## src/rtl/video_fetch_arbiter.sv

```systemverilog
// DRAM slot arbiter between the video fetch port and the CPU port.
// Each 4-clock slot is decided at ph==3; video wins the slots picked by video_bw.
module video_fetch_arbiter #(
   parameter int unsigned ADDR_W = 21,
   parameter int unsigned DATA_W = 16
) (
   input  logic              clk,
   input  logic              rst_n,
   input  logic              go,
   input  logic [ADDR_W-1:0] video_addr,
   input  logic [1:0]        video_bw,
   output logic              video_next,
   output logic              video_strobe,
   output logic [DATA_W-1:0] video_data,
   input  logic              cpu_req,
   input  logic [ADDR_W-1:0] cpu_addr,
   input  logic              cpu_rnw,
   input  logic [DATA_W-1:0] cpu_wdata,
   output logic              cpu_next,
   output logic              cpu_strobe,
   output logic [DATA_W-1:0] cpu_rdata,
   output logic              dram_req,
   output logic [ADDR_W-1:0] dram_addr,
   output logic              dram_rnw,
   output logic [DATA_W-1:0] dram_wdata,
   input  logic [DATA_W-1:0] dram_rdata
);

   typedef enum logic [1:0] {IDLE, VIDEO, CPU} owner_t;

   owner_t     owner, owner_nxt;
   logic [1:0] ph;
   logic [2:0] sc;
   logic       decide;
   logic       vsel;
   logic       capture;

   assign decide  = (ph == 2'd3);
   assign capture = (ph == 2'd2);

   always_comb begin
      case (video_bw)
         2'b11:   vsel = 1'b1;
         2'b10:   vsel = ~sc[0];
         2'b01:   vsel = (sc[1:0] == 2'b00);
         default: vsel = (sc == 3'd0);
      endcase
   end

   always_ff @(posedge clk or negedge rst_n) begin
      if (!rst_n) owner <= IDLE;
      else        owner <= owner_nxt;
   end

   always_comb begin
      owner_nxt = owner;
      if (decide) begin
         if (go && vsel)   owner_nxt = VIDEO;
         else if (cpu_req) owner_nxt = CPU;
         else              owner_nxt = IDLE;
      end
   end

   always_comb begin
      video_next = 1'b0;
      cpu_next   = 1'b0;
      if (decide) begin
         video_next = go & vsel;
         cpu_next   = cpu_req & ~(go & vsel);
      end
   end

   always_ff @(posedge clk or negedge rst_n) begin
      if (!rst_n) begin
         ph           <= '0;
         sc           <= '0;
         dram_req     <= 1'b0;
         dram_addr    <= '0;
         dram_rnw     <= 1'b1;
         dram_wdata   <= '0;
         video_strobe <= 1'b0;
         cpu_strobe   <= 1'b0;
         video_data   <= '0;
         cpu_rdata    <= '0;
      end else begin
         ph <= ph + 2'd1;
         // sc clears on any clock with go low, not only at decisions
         if (!go)         sc <= '0;
         else if (decide) sc <= sc + 3'd1;

         if (decide) begin
            dram_req   <= (owner_nxt != IDLE);
            dram_wdata <= cpu_wdata;
            if (owner_nxt == VIDEO) begin
               dram_addr <= video_addr;
               dram_rnw  <= 1'b1;
            end else if (owner_nxt == CPU) begin
               dram_addr <= cpu_addr;
               dram_rnw  <= cpu_rnw;
            end
         end

         video_strobe <= capture && (owner == VIDEO);
         cpu_strobe   <= capture && (owner == CPU);
         if (capture && owner == VIDEO)             video_data <= dram_rdata;
         if (capture && owner == CPU && dram_rnw)   cpu_rdata  <= dram_rdata;
      end
   end

endmodule

```

## config.mk

```make
export PLATFORM = ihp-sg13g2
export DESIGN_NAME = video_fetch_arbiter
export DESIGN_NICKNAME = d
export VERILOG_FILES = /design/src/rtl/video_fetch_arbiter.sv
export SDC_FILE = /design/constraint.sdc
export NUM_CORES = 1
export LEC_CHECK = 0
export ABC_AREA = 1
export BUFFER_PORTS_ARGS = -buffer_cell sg13g2_buf_4
export CORE_MARGIN = 24
export CORE_UTILIZATION = 44
export CTS_CLUSTER_DIAMETER = 60
export DETAILED_ROUTE_END_ITERATION = 7
export PLACE_DENSITY = 0.77
export SYNTH_ARGS = -nofsm -noshare
export SYNTH_HDL_FRONTEND = slang
export SYNTH_SLANG_ARGS = --single-unit
export TNS_END_PERCENT = 5
```

## constraint.sdc

```tcl
create_clock -name clk -period 0.9 [get_ports clk]
set_input_delay 0.18 -clock clk [delete_from_list [all_inputs] [get_ports clk]]
set_output_delay 0.18 -clock clk [all_outputs]
set_load 0.01 [all_outputs]
```

==> results of run 1 <==
[area by class of cell]
cell class / count / area, sq um / area share [%]
clock buffer: 17 / 391.9 / 3.950
inverter: 38 / 223.2 / 2.249
multi-input combinational: 230 / 2192 / 22.09
sequential: 80 / 3928 / 39.59
timing repair buffer: 229 / 3186 / 32.11
[power by group]
group / switching (W) / internal (W)
combinational: 0.000516 / 0.000826
sequential: 0.000155 / 0.00526
clock: 0.000869 / 0.00134
total: 0.00154 / 0.00742
[worst max-delay path by stage]
stage / end / slack (ns) / cells past startpoint
after floorplan: dram_addr[3] / -0.09 / 10
after global placement: dram_addr[2] / -0.26 / 12
after detailed placement: dram_addr[8] / -0.35 / 11
after CTS: video_next / -0.26 / 7
after global routing: dram_addr[8] / -0.37 / 11
final: dram_addr[1] / -0.27 / 11
[metrics by stage]
stage / cells / setup slack, ns
finish: 594 / -0.2707
global route: 594 / -0.3714
CTS: 592 / -0.2595
detailed placement: 571 / -0.3497
global placement: 571 / -0.2574
floorplan: 367 / -0.09020
[repair_timing]
| action | in CTS | in global routing |
|---|---|---|
| pin swaps | 3 | 1 |
| resized for setup | 23 | 31 |
| setup buffers | 4 | 2 |
| setup endpoints to repair | 69 | 61 |
| gates cloned | 0 | 0 |
[cell families after synthesis]
kind of cell,count (synthesis),synth area share (%)
xor+xnor,1,0.2271
compound gates,37,5.395
flops,80,61.33
buf+inv,57,5.792
simple gates,176,22.71
mux,16,4.543
[layout by cell type (no fill, tap or decap), drive strengths merged, types with 6 or more instances in the layout]
cell,Yosys,routed
buf,19,246
nand2,85,85
dfrbpq,80,80
inv,38,38
o21ai,34,34
nand3,32,32
nor2b,26,26
nand2b,22,22
mux2,16,16
nor2,6,6
[tightest hold or removal path: stages]
cell	delay, ns
buf_4	0.06
inv_1	0.04
o21ai_1	0.06
[registers in the layout, summed over array words and instances (netlist names)]
signal,cells
dram_addr,21
cpu_rdata,16
dram_wdata,16
video_data,16
sc,3
owner,2
ph,2
cpu_strobe,1
dram_req,1
dram_rnw,1
video_strobe,1
[metal layers]
layer	vias up	wire length, um	global-route usage [%]
Metal3	46	7836	13.41
Metal2	1413	8023	17.13
Metal5	-	0	0
Metal1	1681	-	-
Metal4	0	193	0
==> impl_metrics.toml, run 1 <==
[timing]
clock.fmax_mhz = 854.2
final-max-slew-violation-count = 0
tns_ns = -6.514
drv_fanout = 1
rsz0062_at_grt = "yes"
timing.hold.ws_ns = 0.04009
setup_slack_ns = -0.2707
min_period_over_period_pct = 130.1
fin_crit_ns = 1.171
fin_worst_skew_ns = 0.002551
max_slew.worst_pin.slew_ns = 0.1852
slew_headroom_pct = 92.61
setup_viol = 46
final-hold-violation-count = 0

[clock_tree]
clk_latency_ns = 0.33
clockBufferDepth = 2
clk_pin_slew_ns = 0.03
htreeDepth = 4
clkSinkCount = 80
cts_buffers = 17
root_buffer = "buf_4"
holdBufCountCts = 0
cts_tree = "done"

[worst_hold_path]
min_from = "dram_rdata[6]"
min_to = "video_data[6]"
min_delay_path_depth = 3
hp-class = "input port to register"

[logic_synthesis]
synth.net_count = 448
synth_most_common_cell = "nand2_1"
synthesis.instances = 367
seq_area_frac_synth_pct = 61.33
netlist-cell-type-count = 23
synth_warnings = 1
synthesis.area_sq_um = 6390
synth_ff_type = "dfrbpq_1"
yosys_register_bits = 80
yosys-top-cells-count = "nand2_1, dfrbpq_1, inv_1, o21ai_1, nand3_1"
synth_top_area_share_pct = 61.33
avgSynthCellArea_sq_um = 17.41
post-synth-top-area-cell = "dfrbpq_1"
synth_area_leaders = "dfrbpq_1, nand2_1, o21ai_1, mux2_1, nand3_1"

[worst_setup_path]
reg2reg_from = "sc[0]"
crit_path_start = "sc[0]"
path_buf_inv = 2
cp_slowest_cell = "dfrbpq_2"
critPathTopFamily = "simple AND/OR/NAND/NOR gates"
rr_endpoint = "dram_addr[1]"
rr_worst_depth = 11
regToRegSetupSlack_ns = -0.27
crit_type = "register to register"
cp_slowest_stage_delay_ns = 0.20
crit_arrival_ns = 1.38
crit_fanout = 8
crit_path_end_kind = "register"
cp_common_cell = "nor2b_2"
path_cells = "nor2_2 > nor2b_2 > nor2b_2 > nand3_1 > buf_2 > nand2_2 > nand2_2 > buf_8 > nand2_1 > nor2b_2 > nor2b_1"
startpoint_type = "register"
cp.required_ns = 1.11

[finish]
drive_gt1_share_pct = 43.27
synthToLayoutAreaGrowth_pct = 55.25
final_area_sq_um = 9921
final_nets = 677
n_fill_cell = 627
postLayoutCoreUtil_pct = 70.27
antennaDiodeCount = 0

[global_routing]
grt_pass1_wl_mm = 23.77
antenna_found_initial = 0
grt_pass1_vias = 3469
grt_overflow = 0
grt_max_degree = 17
grt_use_total_pct = 7.545

[place]
place_hpwl_mm = 12.98
numPortBuffers = 155
gp_congestion = 0.5739
dpl-instance-area_sq_um = 9279

[route]
wire_per_inst_um = 27.03
routed_wl_mm = 16.05
first_pass_iters = 4
vias = 3140
drc = 0
vias_per_cell = 5.286
drt_iter0_drc = 152
ant_nets = 0

[floorplan]
die_x_um = 168.5
die_y_um = 168.5
coreArea_sq_um = 14120
rows = 31
dieArea_sq_um = 28400
ioPinCount = 156
initial_core_util_pct = 45.26
num_tap_cells = 0

[power]
peakVddDrop_v = 0.02492
leakage_nw = 360.7
p_total_w = 0.008962
power_density_nw_per_um2 = 903.3

[run]
max_cap_viol_count = 0

[outcome]
status = "complete, but fails checks"
violations = "max-fanout violations, negative setup slack"
Power figures use the tool's default switching activity.
==> inputs of run 2 (changes only) <==
Settings changed: CORE_UTILIZATION 44 to 49, PLACE_DENSITY 0.77 to 0.81.
Clock period 0.9 ns to 1.2 ns, I/O delays scaled along.
==> impl_metrics.toml, run 2 (synthesized netlist as in run 1, its figures left out) <==
[outcome]
status = "complete, but fails checks"
violations = "max-fanout violations, negative setup slack"

[route]
routed_wl_mm = 15.64
ant_nets = 0
drt_iter0_drc = 155
vias_per_cell = 5.376
vias = 3086
drc = 0
first_pass_iters = 4
wire_per_inst_um = 27.25

[timing]
tns_ns = -0.07433
rsz0062_at_grt = "yes"
final-hold-violation-count = 0
clock.fmax_mhz = 799.0
drv_fanout = 1
slew_headroom_pct = 90.91
setup_viol = 2
setup_slack_ns = -0.05153
fin_worst_skew_ns = 0.002111
final-max-slew-violation-count = 0
max_slew.worst_pin.slew_ns = 0.2279
fin_crit_ns = 1.252
min_period_over_period_pct = 104.3

[place]
numPortBuffers = 155
dpl-instance-area_sq_um = 8985
dp.cells = 554
gp_congestion = 0.5622
place_hpwl_mm = 13.14

[global_routing]
grt_max_degree = 17
grt_pass1_wl_mm = 23.72
antenna_found_initial = 0
grt_overflow = 0
grt_pass1_vias = 3453
grtUsagemetal4_pct = 0
grt_use_total_pct = 8.254
top_usage_layer = "Metal2"
grt.metal2_usage_pct = 19.68
metal3_usage_pct = 13.94

[worst_setup_path]
path_buf_inv = 3
cp.depth = 7
cp.required_ns = 0.96
path_cells = "nor2_2 > nor2b_2 > nor2b_2 > nand3_1 > buf_2 > inv_2 > buf_8"
critPathTopFamily = "simple AND/OR/NAND/NOR gates"
cp_slowest_stage_delay_ns = 0.20
crit_fanout = 3
startpoint_type = "register"
crit_arrival_ns = 1.01
rr_worst_depth = 11
crit_path_end_kind = "output port"
cp_slowest_cell = "dfrbpq_2"
crit_type = "register to output port"
cp_common_cell = "nor2b_2"

[clock_tree]
cts_tree = "done"
clockBufferDepth = 2
holdBufCountCts = 0
clk_pin_slew_ns = 0.03
htreeDepth = 4
cts_buffers = 17
clk_latency_ns = 0.33
clkSinkCount = 80
root_buffer = "buf_4"

[finish]
final_nets = 657
fin_cells = 574
n_fill_cell = 548
regMostFlops = "dram_addr"
antennaDiodeCount = 0
synthToLayoutAreaGrowth_pct = 48.24
drive_gt1_share_pct = 37.28
postLayoutCoreUtil_pct = 75.96
layout_common_cells = "buf_4, nand2_1, dfrbpq_1"
mostFrequentLayoutCell = "buf_4"
largest_register_ffs = 21
final_area_sq_um = 9473

[power]
sw_frac_of_total_pct = 17.18
p_seq_share_pct = 60.8
p_total_w = 0.006685
leakage_nw = 270.6
p_sw_w = 0.001148
p_comb_share_pct = 14.6
power_density_nw_per_um2 = 705.7
peakVddDrop_v = 0.02108
p_int_w = 0.005537
clkPwrFrac_pct = 24.6

[worst_hold_path]
min_delay_path_depth = 3
hp-class = "input port to register"

[floorplan]
dieArea_sq_um = 26310
initial_core_util_pct = 51.24
die_x_um = 162.2
coreArea_sq_um = 12470
rows = 29
num_tap_cells = 0
ioPinCount = 156
die_y_um = 162.2

[run]
max_cap_viol_count = 0
## run 2: cell count changes in the layout (fill, tap and decap cells not counted), sizes merged
cell	before	now
buf	246	226
## run 2: per-stage QoR
step,hold WS [ns],worst slack (ns)
after floorplan,0.2547,0.1500
after global placement,0.2729,0.01576
after detailed placement,0.2711,-0.03772
after CTS,0.05911,-0.04336
after global routing,0.04752,-0.1550
final,0.07140,-0.05153
## run 2: what timing repair did
item | in CTS | in global routing
hold endpoints to repair | 0 | 0
setup endpoints to repair | 2 | 26
pin swaps | 2 | 1
setup buffers | 3 | 0
resized for setup | 13 | 7
## run 2: final cells by class
cell class / instances / area [sq um] / area share, %
Clock buffer: 17 / 391.9 / 4.137
Timing Repair Buffer: 209 / 2818 / 29.75
Multi-Input combinational cell: 230 / 2123 / 22.41
Inverter: 38 / 214.1 / 2.260
Sequential cell: 80 / 3926 / 41.45
## run 2: worst reg2reg max path: stages, from the launching register on
cell and delay, ns:
dfrbpq_2 0.20, nor2_2 0.06, nor2b_2 0.04, nor2b_2 0.06
nand3_1 0.11, buf_2 0.11, buf_1 0.07, nand2_2 0.07
buf_2 0.12, nand2_1 0.06, nor2b_1 0.10, nor2b_1 0.05
## run 2: power by group through the flow
stage	clock [W]	sequential [W]	combinational [W]
floorplan	0	0.00412	0.000242
global placement	0	0.00408	0.000953
detailed placement	0	0.00409	0.000982
CTS	0.00168	0.00407	0.000986
global route	0.00178	0.00409	0.00106
finish	0.00165	0.00406	0.000976
## run 2: layer usage
metal / vias to the layer above / share of wire (%) / wire length, um
Metal5: - / 0.045 / 7
Metal4: 2 / 0.91 / 143
Metal3: 36 / 47 / 7419
Metal2: 1409 / 52 / 8069
Metal1: 1639 / - / -
## run 2: final timing paths
kind	from	to	slack [ns]
max	sc[0]	video_next	-0.05
min	go	sc[2]	0.07
max reg2reg	sc[0]	dram_addr[13]	0.04
min reg2reg	sc[2]	sc[2]	0.28
max in group asynchronous	rst_n	dram_wdata[13]	0.62
min in group asynchronous	rst_n	dram_addr[6]	0.13
==> inputs of run 3 (changes only) <==
--- a/config.mk
+++ b/config.mk
@@ -13,4 +13,5 @@
 export DETAILED_ROUTE_END_ITERATION = 7
 export PLACE_DENSITY = 0.81
+export SETUP_SLACK_MARGIN = 0.1
 export SYNTH_ARGS = -nofsm -noshare
 export SYNTH_HDL_FRONTEND = slang
==> constraint.sdc (replaced) <==
create_clock -name clk -period 1.2 [get_ports clk]
set_input_delay 0.24 -clock clk [delete_from_list [all_inputs] [get_ports clk]]
set_output_delay 0.24 -clock clk [all_outputs]
set_load 0.1 [all_outputs]
==> impl_metrics.toml, run 3 (synthesized netlist as in run 1, its figures left out) <==
[outcome]
status = "complete, but fails checks"
violations = "max-fanout violations, negative setup slack"

[timing]
timing.hold.ws_ns = 0.07146
setup_slack_ns = -0.08941
fin_worst_skew_ns = 0.005807
drv_fanout = 1
max_slew.worst_pin.slew_ns = 0.2454
final-max-slew-violation-count = 0
min_period_over_period_pct = 107.5
setup_viol = 24
fin_crit_ns = 1.289
slew_headroom_pct = 90.21
rsz0062_at_grt = "yes"
clock.fmax_mhz = 775.5
final-hold-violation-count = 0

[finish]
n_fill_cell = 503
drive_gt1_share_pct = 38.94
fin_cells = 583
layout_common_cells = "buf_4, nand2_1, dfrbpq_1"
mostFrequentLayoutCell = "buf_4"
synthToLayoutAreaGrowth_pct = 51.45
largest_register_ffs = 21
regMostFlops = "dram_addr"
final_nets = 666
postLayoutCoreUtil_pct = 77.61
multi_input_area_sq_um = 2136
seq_area_sq_um = 3926
antennaDiodeCount = 0

[global_routing]
grt_pass1_vias = 3329
antenna_found_initial = 0
grt_max_degree = 17
grt_overflow = 0
grt_use_total_pct = 8.485
grt_pass1_wl_mm = 24.25

[worst_hold_path]
min_from = "go"
min_delay_path_depth = 3
hp-class = "input port to register"
min_to = "sc[2]"

[place]
pre_cts_slack_ns = -0.07297
gp_congestion = 0.5713
numPortBuffers = 155
place_hpwl_mm = 12.93
dp.cells = 554

[worst_setup_path]
rr_worst_depth = 13
crit_path_end_kind = "output port"
rr_endpoint = "dram_addr[16]"
regToRegSetupSlack_ns = -0.09
reg2reg_from = "sc[0]"
crit_arrival_ns = 1.05
crit_type = "register to output port"
startpoint_type = "register"
cp.required_ns = 0.96
crit_fanout = 3

[route]
routed_wl_mm = 16.01
drc = 0
vias = 3138
ant_nets = 0
drt_iter0_drc = 101
first_pass_iters = 4
wire_per_inst_um = 27.47
vias_per_cell = 5.383

[floorplan]
die_x_um = 162.2
coreArea_sq_um = 12470
dieArea_sq_um = 26310
ioPinCount = 156
die_y_um = 162.2
rows = 29
initial_core_util_pct = 51.24
num_tap_cells = 0

[power]
power_density_nw_per_um2 = 801.5
leakage_nw = 270.2
peakVddDrop_v = 0.01404

[clock_tree]
clk_latency_ns = 0.33
clkSinkCount = 80
cts_buffers = 17
root_buffer = "buf_4"
clk_pin_slew_ns = 0.04
cts_tree = "done"
htreeDepth = 4
clockBufferDepth = 2

[run]
max_cap_viol_count = 0
run 3: layer usage:
layer	track usage [%]	wire [um]	part of all wire, %
Metal2	20.35	8330	52
Metal3	14.23	7574	47
Metal4	0	104	0.65
Metal5	0	4	0.025
run 3: how the worst max path moves through the flow:
stage / endpoint / startpoint / slack, ns / cells after the start
after global routing: dram_addr[14] / sc[1] / -0.19 / 13
final: video_next / sc[0] / -0.09 / 7
after detailed placement: dram_addr[18] / video_bw[1] / -0.07 / 12
after floorplan: dram_addr[15] / video_bw[1] / 0.13 / 10
after CTS: video_next / sc[0] / -0.10 / 7
after global placement: dram_addr[8] / video_bw[1] / -0.02 / 11
run 3: area by class of cell:
type	count	area share, %
clock buffer	17	4.049
inverter	38	2.306
sequential	80	40.57
timing repair buffer	218	31.01
multi-input combinational	230	22.07
run 3: critical path, cell delays in order, from the launching register on:
cell	delay, ns
dfrbpq_2	0.20
nor2_2	0.08
nor2b_2	0.04
nor2b_2	0.06
nand3_1	0.11
buf_2	0.12
inv_4	0.04
buf_16	0.08
run 3: stage by stage:
stage	setup TNS [ns]	area (sq um)	power, W
final	-1.536	9678	0.007757
after global routing	-3.694	9678	0.008004
after detailed placement	-1.030	9083	0.006114
after CTS	-1.269	9596	0.007790
after global placement	-0.05336	9083	0.006086
after floorplan	0	6392	0.005387
run 3: repair_timing:
item                                    CTS  global route
setup buffers                             6             6
pin swaps                                 2             8
endpoints found under the hold margin     0             0
endpoints found under the setup margin   31            38
hold buffers                              0             0
gates resized for setup                  18            10
run 3: where the power goes:
part           internal [W]  switching, W  total (W)
sequential          0.00394      0.000118    0.00406
clock               0.00100      0.000662    0.00167
combinational      0.000625       0.00141    0.00203
